--- config.mk ---
export PLATFORM = ihp-sg13g2
export DESIGN_NAME = aes_cipher_drain
export DESIGN_NICKNAME = d
export VERILOG_FILES = /design/src/rtl/aes_pkg.sv /design/src/rtl/aes_cipher_drain_block_fifo.sv /design/src/rtl/aes_cipher_drain.sv
export SDC_FILE = /design/constraint.sdc
export NUM_CORES = 1
export LEC_CHECK = 0
export ABC_CLOCK_PERIOD_IN_PS = 2100
export BUFFER_PORTS_ARGS = -buffer_cell sg13g2_buf_4
export CORE_ASPECT_RATIO = 0.5
export CORE_MARGIN = 22
export CORE_UTILIZATION = 64
export DETAILED_ROUTE_END_ITERATION = 6
export PLACE_DENSITY = 0.88
export SKIP_LAST_GASP = 1
export SLEW_MARGIN = 20
export SYNTH_ARGS = -nofsm -noshare
export SYNTH_HDL_FRONTEND = slang
export SYNTH_SLANG_ARGS = --single-unit
--- constraint.sdc ---
create_clock -name clk -period 2.1 [get_ports clk]
set_input_delay 0.21 -clock clk [delete_from_list [all_inputs] [get_ports clk]]
set_output_delay 0.21 -clock clk [all_outputs]
set_load 0.02 [all_outputs]
--- src/rtl/aes_pkg.sv ---
// Shared AES datapath types and constants used by the ciphertext drain stage.
package aes_pkg;

    localparam int AES_BLOCK_W         = 128;
    localparam int AES_WORD_W          = 32;
    localparam int AES_WORDS_PER_BLOCK = 4;

    typedef logic [AES_BLOCK_W-1:0] aes_block_t;
    typedef logic [AES_WORD_W-1:0]  aes_word_t;
    typedef logic [1:0]             aes_widx_t;

endpackage

--- src/rtl/aes_cipher_drain_block_fifo.sv ---
// Circular block buffer: storage, read/write pointers, level and push/pop bookkeeping.
module aes_block_fifo
    import aes_pkg::*;
#(
    parameter int DEPTH = 4
) (
    input  logic                   clk,
    input  logic                   rst,
    input  logic                   push_req,
    input  logic                   pop,
    input  aes_block_t             din,
    output aes_block_t             head,
    output logic [$clog2(DEPTH):0] level,
    output logic                   full,
    output logic                   push_ok
);

    localparam int PW = $clog2(DEPTH);

    logic [PW-1:0] wptr_q, wptr_d;
    logic [PW-1:0] rptr_q, rptr_d;
    logic [PW:0]   level_q, level_d;
    aes_block_t    mem_q [DEPTH];

    assign full    = (level_q == (PW+1)'(DEPTH));
    // A full buffer still accepts a block when the head block leaves on the same edge.
    assign push_ok = push_req & (~full | pop);
    assign head    = mem_q[rptr_q];
    assign level   = level_q;

    always_comb begin
        wptr_d  = wptr_q + PW'(push_ok);
        rptr_d  = rptr_q + PW'(pop);
        level_d = level_q;
        case ({push_ok, pop})
            2'b10:   level_d = level_q + 1'b1;
            2'b01:   level_d = level_q - 1'b1;
            default: level_d = level_q;
        endcase
    end

    always_ff @(posedge clk) begin
        if (rst) begin
            wptr_q  <= '0;
            rptr_q  <= '0;
            level_q <= '0;
        end else begin
            wptr_q  <= wptr_d;
            rptr_q  <= rptr_d;
            level_q <= level_d;
        end
    end

    always_ff @(posedge clk) begin
        if (push_ok) begin
            mem_q[wptr_q] <= din;
        end
    end

endmodule

--- src/rtl/aes_cipher_drain.sv ---
// AES ciphertext drain: buffers 128-bit blocks and streams them as 32-bit words.
// Optional build macro AES_DRAIN_BYTESWAP_EN byte-reverses each presented word.
module aes_cipher_drain
    import aes_pkg::*;
#(
    parameter int DATA_WIDTH = 128,
    parameter int WORD       = 32,
    parameter int DEPTH      = 4
) (
    input  logic                   clk,
    input  logic                   rst,
    input  logic                   valid_in,
    input  logic [DATA_WIDTH-1:0]  block_in,
    output logic [WORD-1:0]        word_out,
    output logic                   word_valid,
    input  logic                   word_ready,
    output logic                   word_last,
    output logic [$clog2(DEPTH):0] level,
    output logic                   overflow
);

    function automatic aes_word_t byte_swap(input aes_word_t w);
        return {w[7:0], w[15:8], w[23:16], w[31:24]};
    endfunction

    aes_block_t head;
    aes_word_t  word_sel;
    aes_word_t  word_pres;
    aes_widx_t  widx_q, widx_d;
    logic       overflow_q, overflow_d;
    logic       full, push_ok, xfer, pop;

    aes_block_fifo #(.DEPTH(DEPTH)) u_fifo (
        .clk      (clk),
        .rst      (rst),
        .push_req (valid_in & ~rst),
        .pop      (pop),
        .din      (block_in),
        .head     (head),
        .level    (level),
        .full     (full),
        .push_ok  (push_ok)
    );

    assign word_valid = (level != '0);
    assign xfer       = word_valid & word_ready;
    assign pop        = xfer & (widx_q == 2'd3);
    assign word_last  = word_valid & (widx_q == 2'd3);

    // Most significant word leaves first.
    always_comb begin
        word_sel = '0;
        case (widx_q)
            2'd0:    word_sel = head[127:96];
            2'd1:    word_sel = head[95:64];
            2'd2:    word_sel = head[63:32];
            default: word_sel = head[31:0];
        endcase
    end

`ifdef AES_DRAIN_BYTESWAP_EN
    assign word_pres = byte_swap(word_sel);
`else
    assign word_pres = word_sel;
`endif

    assign word_out = word_valid ? word_pres : '0;

    always_comb begin
        widx_d     = xfer ? widx_q + 2'd1 : widx_q;
        overflow_d = overflow_q | (valid_in & ~push_ok);
    end

    always_ff @(posedge clk) begin
        if (rst) begin
            widx_q     <= '0;
            overflow_q <= 1'b0;
        end else begin
            widx_q     <= widx_d;
            overflow_q <= overflow_d;
        end
    end

    assign overflow = overflow_q;

endmodule

Yosys cells after proc, flatten, opt, wreduce, memory -nomap -nowiden
Memory sizes are Yosys's and may differ from the RTL's. A register that Yosys moved wholly into a read port is not among the register bits.
Cells that the tools add are included.
- eq/ne operators: 6
- mux-type cells: 6
- bitwise logic cells: 11
- reduce and logical (&&, ||, !) cells: 3
- add/subtract/negate cells: 5
- operator list (kind ; count):
    $pmux W32 S3 ; 1
    $mux W32 ; 1
    $and A1 B1 Y1 ; 6
    $eq A2 B2 Y1 const B ; 3
    $pmux W3 S2 ; 1
    $add A2 B1 Y2 ; 2
    $eq A2 B1 Y1 const B ; 2
    $add A3 B1 Y3 const B ; 1
    $eq A3 B3 Y1 const B ; 1
    $not A1 Y1 ; 3
    $reduce_bool A3 Y1 ; 1
    $sub A3 B1 Y3 const B ; 1
    $add A2 B1 Y2 const B ; 1
    $logic_not A2 Y1 ; 1
    $mux W1 ; 2
    $mux W2 ; 1
    $or A1 B1 Y1 ; 2
    $reduce_bool A2 Y1 ; 1
- output and inout port bits: 38
- memory bits (writable): 512
- memories: 1
- flip-flop bits (word level): 10
- word-level logic and storage cells: 37
- bits of input ports: 132
- memories (memory ; words ; width ; rd ports ; clocked after Yosys merged registers in ; write ports ; line ; RTL):
    u_fifo.mem_q ; 4 ; 128 ; 1 ; 1 ; 1 ; aes_cipher_drain_block_fifo.sv:23 ; aes_block_t mem_q [DEPTH];

Longest topological paths before layout
Gate-level depths: netlist (run 1).
- depth after elaboration: 8
- depth in mapped cells: 9
- gate-level depth less buffers: 5

Hierarchy
A second synthesis (run 1) with hierarchy kept.
- cell total of the unflattened synthesis: 1390
- area total of the unflattened synthesis: 44040.9 um^2
- modules (own cells, without submodules) (module ; area an instance (um^2) ; seq. area each (um^2) ; cells an instance ; times used):
    aes_block_fifo ; 41932.6 ; 25425.2 ; 1294 ; 1
    aes_cipher_drain ; 2108.3 ; 147.0 ; 96 ; 1

Worst setup path after synthesis (run 1)
OpenSTA, ideal clock, no wires.
- path kind: register to output
- from: reg, netlist name u_fifo.rptr_q[0]
- to: out word_out[30]
- required time: 1.890 ns
- buffers on the path: 2
- cell stages (with the launch flop): 6
- path slack: 0.785 ns
- data arrival time: 1.105 ns
- path through: dfrbpq_1 -> buf_2 -> buf_1 -> mux4_1 -> a22oi_1 -> nand2_1
- RTL lines (item ; line ; RTL):
    end, declared ; aes_cipher_drain.sv:14 ; output logic [WORD-1:0] word_out,

==> results of run 1 <==
## layout by cell type, fill, tap and decap left out, drive strengths merged, types with 4 or more instances in the layout
cell,instances
tiehi,522
dfrbpq,522
mux2,512
buf,453
mux4,128
a22oi,64
nand2,33
nor2,9
nor3,9
inv,8
a21oi,6
xnor2,5
nand3,4
nor4,4
## final cells by class
cell class / count / area [um2] / area share
multi-input cells: 791 / 15700 / 0.292
inverters: 8 / 43.5 / 0.000811
clock buffers: 98 / 4450 / 0.0828
repair buffers: 355 / 4130 / 0.0769
tie cells: 522 / 3790 / 0.0706
flip-flops and latches: 522 / 25600 / 0.477
## kinds of logic after synthesis
group / share of synthesized area
buffers and inverters: 0.0424
multiplexers: 0.329
XOR/XNOR: 0.00169
AO/OA/AOI/OAI: 0.0180
AND/OR/NAND/NOR: 0.0147
flip-flops: 0.594
other: 0.000169
## registers in the layout (all words and copies together), names as in the netlist
signal / flops
u_fifo.rptr_q: 2
overflow: 1
u_fifo.wptr_q: 2
widx_q: 2
u_fifo.mem_q: 512
u_fifo.level: 3
## path summary, 6_finish.rpt
check / slack, ns / to / cells past startpoint / from
max: 0.04 / word_out[3] / 6 / u_fifo.rptr_q[1]
min: 0.05 / widx_q[0] / 2 / rst
min reg2reg: 0.31 / u_fifo.mem_q[2][9] / 1 / u_fifo.mem_q[2][9]
max reg2reg: 0.22 / u_fifo.mem_q[0][32] / 6 / widx_q[0]
## through the flow
stage | hold WS (ns) | area (um2)
finish | 0.0545 | 53700
global route | 0.00539 | 53700
CTS | 0.0145 | 53600
detailed placement | 0.309 | 49000
global placement | 0.308 | 49000
floorplan | 0.299 | 46800
## what timing repair did
action / 4_1_cts / 5_1_grt
gates cloned: 0 / 0
setup buffers: 7 / 1
endpoints found under the setup margin: 30 / 24
resized for setup: 10 / 16
endpoints found under the hold margin: 0 / 0
pin swaps: 7 / 9
## report_power, final
group          total (W)  switching (W)  internal (W)
logic            0.00279        0.00105       0.00174
clock network    0.00998        0.00322       0.00677
registers         0.0174       0.000971        0.0165
total             0.0302        0.00523        0.0250
## metal layers
layer	track usage	share of wire
Metal2	0.305	0.54
Metal3	0.183	0.42
Metal4	0.00211	0.043
Metal5	0	0.00019
==> flow_metrics.tcl, run 1 <==
set metrics [dict create \
    area_growth_syn_to_layout_pct 24.7 \
    io_pins 170 \
    holdCritPathClass "in2reg" \
    crit_path_max_incr_delay_ns 0.29 \
    tritoncts_num_sinks 522 \
    postLayoutSetupSlackWorst_ns 0.0433 \
    proportion_of_synthesized_chip_area_in_sequential_cells 0.594 \
    initial_core_util 0.647 \
    placement.io_buffers 169 \
    route.metal4.wl_um 3910 \
    critPathMaxFanout 8 \
    register_bit_total_from_synthesis 522 \
    synth.lib_cells_used.distinct 25 \
    yosysMostFrequentCell "dfrbpq_1" \
    critical_path_required_ns 1.89 \
    placeableCoreArea_mm2 0.0665 \
    timing.clock.skew_ns 0.0133 \
    worst_setup_path_start_kind "flop" \
    synth_area_leader_cell "dfrbpq_1" \
    endpoint_kind "output pin" \
    synthCells 1439 \
    drtPass1Iterations 5 \
    clock.fmax_ghz 0.486 \
    placement_rows 48 \
    hold_viol 0 \
    layout.nets 2415 \
    number_of_global_route_vias_before_repair 15825 \
    clock_latency_ns 0.33 \
    yosysTopAreaCellShare 0.594 \
    timing.setup.tns_ns 0 \
    cts-hold-fix-buffers 0 \
    tapcells_inserted 0 \
    clk_path_buf_depth 3 \
    metal3_length_um 38300 \
    cts.root.buffer_cell "buf_16" \
    dieArea_mm2 0.0934 \
    timing.critical_path.cells "buf_8 > buf_1 > mux4_1 > a22oi_1 > nand2_1 > buf_4" \
    diodes 0 \
    wl_per_cell_um 39.9 \
    drv_fanout 1 \
    finalCritPeriodShare 0.979 \
    failing_checks "fanout limit" \
    finalCoreUtilization 0.807 \
    postSynth.topFlopCell "dfrbpq_1" \
    critical_path_class "reg2out" \
    period_needed_ns 2.06 \
    n_fill_cell 1974 \
    syn_area_per_cell_um2 29.9 \
    die_w_um 411 \
    worst_slew_pin_slew_ns 0.431 \
    synth_top_cells_by_area "dfrbpq_1 (59%), mux2_1 (22%), mux4_1 (11%)" \
    power.total_w 0.0302 \
    pin_count_of_the_biggest_net_entering_global_routing 17 \
    gp_congestion 0.483 \
    antenna_found_initial 0 \
    mappedNetlistArea_mm2 0.0431 \
    cp.buffers_inverters 3 \
    unrepaired_setup_endpoints_after_global_routing "true" \
    cap_violations 0 \
    global_route_wire_length_before_repair_um 128000 \
    dp_worst_setup_slack_ns 0.0775 \
    ir_drop_mv 30.4 \
    outcome "finished with violations" \
    detail_route.drc_violations 0 \
    routedLengthmetal2_um 49400 \
    clock_tree_from_tritoncts "built" \
    critPathSlowestCell "dfrbpq_1" \
    cp_top_family "buffers and inverters" \
    drt_wl_total_um 91700 \
    path_clk_slew_ns 0.02 \
    yosysWarningCount 1 \
    cts-htree-levels 4 \
    layout-drive-gt1-share 0.149 \
    static_leakage_power_nw 1330 \
    arrival_ns 1.85 \
    fp.dieH_um 227 \
    final_cells 2296 \
    drt-initial-drc-count 942 \
    setup_viol 0 \
    vias 14947 \
    drv_slew 0 \
    globalRouteTotalUtil 0.119 \
    viasPerCell 6.51 \
    cts_buffers 83 \
    dp_cell_count 2190 \
    synth_top_cells_by_count "dfrbpq_1 (522), mux2_1 (512), mux4_1 (128), a22oi_1 (64), buf_8 (48)" \
    detailedPlacementHpwl_um 60100 \
    postRouteAntennaNets 0 \
    power-per-cell-area_mw_per_mm2 563 \
    global_route.overflow_total 0 \
    slew-limit-headroom 0.828 \
]
No activity file was read; power rests on OpenSTA's default activity.
==> inputs of run 2 (changes only) <==
Settings changed: ABC_CLOCK_PERIOD_IN_PS 2100 to 2400, CORE_UTILIZATION 64 to 50, PLACE_DENSITY 0.88 to 0.71.
Clock period 2.1 ns to 2.4 ns, I/O delays scaled along.
==> run 2 against run 1 <==
The flow still finishes with violations (fanout limit). Critical path type unchanged. Critical path depth stayed put. Design area shrank 0.49%. Register-to-register slack better by 0.20 ns. Flip-flop and latch count did not move. Global-route usage shrank 2.9 points. Die area grew 24%. Clock skew shrank 0.0041 ns. Sequential share of layout area up 0.23 points. Wire length is 12% lower. Highest routed layer is now Metal4. Power shrank 14%. Final cell count decreased by 0.26%.
==> flow_metrics.tcl, run 2 (synthesis gave the netlist of run 1 again) <==
set metrics [dict create \
    critical_path_class "reg2out" \
    io_pins 170 \
    clk_path_buf_depth 3 \
    worst-path-stages 6 \
    cell_repeated_most_along_the_worst_path "buf_2" \
    detailedPlacementHpwl_um 62200 \
    postRouteAntennaNets 0 \
    wl_per_cell_um 35.1 \
    die_w_um 459 \
    clock_latency_ns 0.33 \
    failing_checks "fanout limit" \
    path_clk_slew_ns 0.03 \
    critPathMaxFanout 7 \
    placeableCoreArea_mm2 0.0847 \
    hold_viol 0 \
    power-per-cell-area_mw_per_mm2 489 \
    viasPerCell 5.85 \
    drv_fanout 1 \
    reg2reg_from "widx_q[0]" \
    clock_tree_from_tritoncts "built" \
    vias 13392 \
    placement_rows 54 \
    worst_setup_path_start_kind "flop" \
    top_register "u_fifo.mem_q" \
    crit_path_max_incr_delay_ns 0.33 \
    tapcells_inserted 0 \
    critical_path_required_ns 2.16 \
    power.total_w 0.0261 \
    dieArea_mm2 0.115 \
    layout.nets 2409 \
    detail_route.drc_violations 0 \
    drt_wl_total_um 80300 \
    fp.dieH_um 251 \
    gr_busiest_metal "Metal2" \
    globalRouteTotalUtil 0.0903 \
    finalCritPeriodShare 0.928 \
    timing.rr.end "u_fifo.mem_q[0][34]" \
    worst_hold_startpoint "rst" \
    setup_viol 0 \
    n_fill_cell 3726 \
    largest_reg_flops 512 \
    worstHoldEndpoint "u_fifo.wptr_q[0]" \
    arrival_ns 1.99 \
    dp_cell_count 2192 \
    global_route.overflow_total 0 \
    postCtsResizedCells 0 \
    cp_top_family "buffers and inverters" \
    endpoint_kind "output pin" \
    pin_count_of_the_biggest_net_entering_global_routing 17 \
    number_of_global_route_vias_before_repair 15337 \
    cts.root.buffer_cell "buf_16" \
    ir_drop_mv 7.52 \
    antenna_found_initial 0 \
    cts_buffers 83 \
    regToRegSetupSlack_ns 0.42 \
    use_metal4 0 \
    initial_core_util 0.509 \
    critPathSlowestCell "dfrbpq_1" \
    ff2ff_path_depth 6 \
    cp.buffers_inverters 3 \
    timing.setup.tns_ns 0 \
    area_growth_syn_to_layout_pct 24.0 \
    placement.io_buffers 169 \
    grtUsagemetal2 0.213 \
    cts-htree-levels 4 \
    gp_congestion 0.484 \
    diodes 0 \
    cts-hold-fix-buffers 0 \
    layout-drive-gt1-share 0.136 \
    timing.clock.skew_ns 0.00915 \
    final_cells 2290 \
    cap_violations 0 \
    worst_slew_pin_slew_ns 0.456 \
    static_leakage_power_nw 2410 \
    clock.fmax_ghz 0.449 \
    hold_depth 2 \
    unrepaired_setup_endpoints_after_global_routing "false" \
    drtPass1Iterations 4 \
    grtUsagemetal3 0.154 \
    period_needed_ns 2.23 \
    holdCritPathClass "in2reg" \
    timing.critical_path.cells "buf_2 > buf_2 > mux4_1 > a22oi_1 > nand2_1 > buf_4" \
    slew-limit-headroom 0.818 \
    cts_post_setup_buffers_inserted 0 \
    critical_path.startpoint "u_fifo.rptr_q[0]" \
    layout.cells.most_common_list "dfrbpq_1 (522), tiehi (522), mux2_1 (512)" \
    tritoncts_num_sinks 522 \
    global_route_wire_length_before_repair_um 119000 \
    drt-initial-drc-count 511 \
    drv_slew 0 \
    outcome "finished with violations" \
]
[run 2: cell types whose count changed in the layout (fill, tap and decap cells not counted)]
cell      previous run  this run
buf_1              120       137
buf_4              188       175
buf_2               40        35
buf_8                7         2
nor3_1               4         8
nor3_2               5         1
dfrbpq_1           521       522
dfrbpq_2             1         0
nand2_1             32        33
nand2_2              1         0
[run 2: how the worst max path moves through the flow]
stage / slack, ns / to
floorplan: 1.06 / word_out[30]
global placement: 0.34 / u_fifo.mem_q[0][5]
detailed placement: 0.34 / u_fifo.mem_q[0][34]
CTS: 0.0007 / word_out[3]
global route: 0.001 / word_out[6]
finish: 0.17 / word_out[15]
[run 2: stage by stage]
step	area (um2)	hold WS [ns]	setup slack (ns)	utilization
4_1_cts	53400	0.0137	0.000714	0.631
5_1_grt	53400	0.0171	0.00113	0.631
6_report	53400	0.0598	0.173	0.631
3_3_place_gp	48900	0.308	0.343	0.578
2_1_floorplan	46800	0.299	1.06	-
3_5_place_dp	48900	0.309	0.344	0.578
[run 2: layout make-up]
class	count	area, um2	share of cell area
inverters	8	43.5	0.000815
flip-flops and latches	522	25600	0.479
multi-input cells	791	15700	0.293
tie cells	522	3790	0.0709
repair buffers	349	3900	0.0730
clock buffers	98	4450	0.0832
[run 2: worst reg2reg max path, delay by kind of cell, from the launching register on]
family / cells / stage delay, ns
buffers and inverters: 2 / 0.58
muxes: 1 / 0.22
DFF: 1 / 0.23
and+or+nand+nor: 3 / 0.82
[run 2: metal layers]
| metal | up-vias | routed length [um] |
|---|---|---|
| Metal1 | 7152 | - |
| Metal3 | 57 | 37600 |
| Metal2 | 6183 | 42400 |
| Metal5 | - | 0 |
| Metal4 | 0 | 334 |
[run 2: report_power, final]
group	switching, W	internal (W)
Clock	0.00276	0.00592
Sequential	0.000691	0.0144
Combinational	0.000787	0.00152
==> inputs of run 3 (changes only) <==
Settings changed: ABC_AREA set to 1, CTS_CLUSTER_SIZE set to 4, PLACE_DENSITY 0.71 to 0.7.
==> run 3 against run 2 <==
The flow still finishes with violations (fanout limit). Power rose by 20%. Synthesized area rose by 12%. Clock power rose by 72%. Flip-flop and latch count did not move. Utilization rose by 4.9 points. Non-clock buffer count rose by 307. Critical path type unchanged. Largest cell class unchanged. Largest power group is now clock.
==> flow_metrics.tcl, run 3 <==
set metrics [dict create \
    worst_slew_pin_slew_ns 0.584 \
    global_route.overflow_total 0 \
    cts_buffers 180 \
    critical_path_class "reg2out" \
    die_w_um 483 \
    slew-limit-headroom 0.767 \
    drtPass1Iterations 5 \
    vias 24234 \
    critPathMaxFanout 8 \
    synth_area_leader_cell "dfrbpq_1" \
    critical_path_required_ns 2.16 \
    top_register "u_fifo.mem_q" \
    finalCritPeriodShare 0.933 \
    layout_commonest_cell "nand2_1" \
    area_growth_syn_to_layout_pct 33.4 \
    worst_setup_path_start_kind "flop" \
    drv_slew 0 \
    timing.critical_path.to "word_out[28]" \
    cap_violations 0 \
    hold_viol 0 \
    largest_reg_flops 512 \
    ff2ff_path_depth 12 \
    synth_top_cells_by_area "dfrbpq_1 (53%), nand2_1 (12%), o21ai_1 (8.5%)" \
    arrival_ns 2.00 \
    drv_fanout 1 \
    layout.cells.most_common_list "nand2_1 (765), tiehi (522), dfrbpq_1 (521)" \
    postRouteAntennaNets 0 \
    yosysTopAreaCellShare 0.530 \
    io_pins 170 \
    holdCritPathClass "in2reg" \
    placement_rows 57 \
    initial_core_util 0.510 \
    pwr-share-clk 0.478 \
    postSynth.topFlopCell "dfrbpq_1" \
    timing.rr.end "u_fifo.mem_q[3][123]" \
    clock.fmax_ghz 0.447 \
    regToRegSetupSlack_ns 0.52 \
    pin_count_of_the_biggest_net_entering_global_routing 17 \
    synth.lib_cells_used.distinct 23 \
    globalRouteTotalUtil 0.111 \
    sw_ratio 0.176 \
    critical_path.startpoint "u_fifo.rptr_q[0]" \
    placeableCoreArea_mm2 0.0946 \
    syn_area_per_cell_um2 15.0 \
    antenna_found_initial 0 \
    dp_cell_count 4047 \
    layout.nets 4449 \
    drt_wl_total_um 111000 \
    seq_power_share 0.454 \
    internal_power_w 0.0257 \
    cts.root.buffer_cell "buf_16" \
    total_switching_power_w 0.00549 \
    fp.dieH_um 264 \
    number_of_global_route_vias_before_repair 24484 \
    global_route_wire_length_before_repair_um 170000 \
    synthSimpleGateAreaFrac 0.236 \
    n_fill_cell 4486 \
    tritoncts_num_sinks 522 \
    power-per-cell-area_mw_per_mm2 485 \
    tapcells_inserted 0 \
    yosysMostFrequentCell "nand2_1" \
    final_area_mm2 0.0644 \
    layout-drive-gt1-share 0.0996 \
    mappedNetlistArea_mm2 0.0483 \
    cts-htree-levels 5 \
    synth_top_cells_by_count "nand2_1 (765), dfrbpq_1 (522), o21ai_1 (454), nand3_1 (353), a21oi_1 (292)" \
    register_bit_total_from_synthesis 522 \
    endpoint_kind "output pin" \
    failing_checks "fanout limit" \
    combinational_family_with_the_most_area_after_synthesis "simple AND/OR/NAND/NOR gates" \
    viasPerCell 5.61 \
    placement_cell_area_mm2 0.0546 \
    dieArea_mm2 0.127 \
    outcome "finished with violations" \
    static_leakage_power_nw 2410 \
    drt-initial-drc-count 1391 \
    wl_per_cell_um 25.8 \
    synthCells 3209 \
    cts_post_setup_buffers_inserted 0 \
    period_needed_ns 2.24 \
    diodes 0 \
    reg2reg_from "u_fifo.level[0]" \
    clk_path_buf_depth 4 \
    synthMuxAreaShare 0 \
    setup_viol 0 \
    ir_drop_mv 19.8 \
    synth-xor-area-share 0.000301 \
    placement.io_buffers 169 \
    clock_latency_ns 0.39 \
    yosysWarningCount 1 \
    detailedPlacementHpwl_um 82900 \
    final_cells 4319 \
    timing.clock.skew_ns 0.0133 \
    power_share_of_the_combinational_group 0.068 \
    clock_tree_from_tritoncts "built" \
    synth_compound_area_frac 0.140 \
    proportion_of_synthesized_chip_area_in_sequential_cells 0.530 \
    gp_congestion 0.498 \
    path_clk_slew_ns 0.02 \
    detail_route.drc_violations 0 \
]
-- run 3: power groups by stage --
stage	sequential, W	combinational [W]	clock [W]
after global routing	0.0143	0.00238	0.0154
after global placement	0.0142	0.00191	0
after CTS	0.0142	0.00209	0.0150
after detailed placement	0.0142	0.00198	0
final	0.0142	0.00212	0.0149
after floorplan	0.0141	0.00141	0
-- run 3: cell type report --
cell class / count / area [um2] / area share
inverters: 270 / 1490 / 0.0231
multi-input cells: 2165 / 18200 / 0.282
clock inverters: 1 / 7.26 / 0.000113
clock buffers: 183 / 8300 / 0.129
tie cells: 522 / 3790 / 0.0589
flip-flops and latches: 522 / 25600 / 0.397
repair buffers: 656 / 7050 / 0.110
-- run 3: through the flow --
stage	total power [W]	worst slack [ns]	hold slack, ns	util	setup TNS (ns)
after detailed placement	0.0162	0.382	0.276	0.577	0
after CTS	0.0312	0.00755	0.0000749	0.679	0
after floorplan	0.0155	1.06	0.263	-	0
final	0.0312	0.162	0.0521	0.680	0
after global routing	0.0320	-0.00848	0.000309	0.680	-0.00848
after global placement	0.0161	0.395	0.273	0.577	0
-- run 3: cell families after synthesis --
kind of cell | count (synthesis)
xor+xnor | 1
flops | 522
buf+inv | 521
compound gates | 746
other cells | 1
simple gates | 1418
-- run 3: worst min-delay path by stage --
stage                               startpoint                   end  slack, ns  cells past startpoint
after floorplan           u_fifo.mem_q[1][109]  u_fifo.mem_q[1][109]       0.26                      2
after global placement     u_fifo.mem_q[1][61]   u_fifo.mem_q[1][61]       0.27                      2
after detailed placement   u_fifo.mem_q[1][63]   u_fifo.mem_q[1][63]       0.28                      2
after CTS                         block_in[19]   u_fifo.mem_q[3][19]    0.00007                      3
after global routing              block_in[36]   u_fifo.mem_q[1][36]     0.0003                      3
final                             block_in[81]   u_fifo.mem_q[3][81]       0.05                      3
-- run 3: what timing repair did --
item                       in CTS  in global routing
hold buffers                   85                  3
gates resized for setup         2                  9
setup endpoints to repair       7                 27
pin swaps                       0                  0
hold endpoints to repair      192                  3
gates cloned                    0                  0
-- run 3: critical path, stage by stage, from the launching register on --
cell and delay [ns]:
dfrbpq_2 0.25, inv_2 0.14, buf_4 0.17, buf_8 0.10
buf_2 0.12, buf_2 0.14, buf_1 0.16, o21ai_1 0.09
o21ai_1 0.12, a21oi_1 0.08, a21oi_1 0.11, buf_4 0.14
-- run 3: metal layers --
metal   GRT usage  wire length (um)
Metal5          0                32
Metal4    0.00103              3380
Metal3      0.182             49600
Metal2      0.272             58300
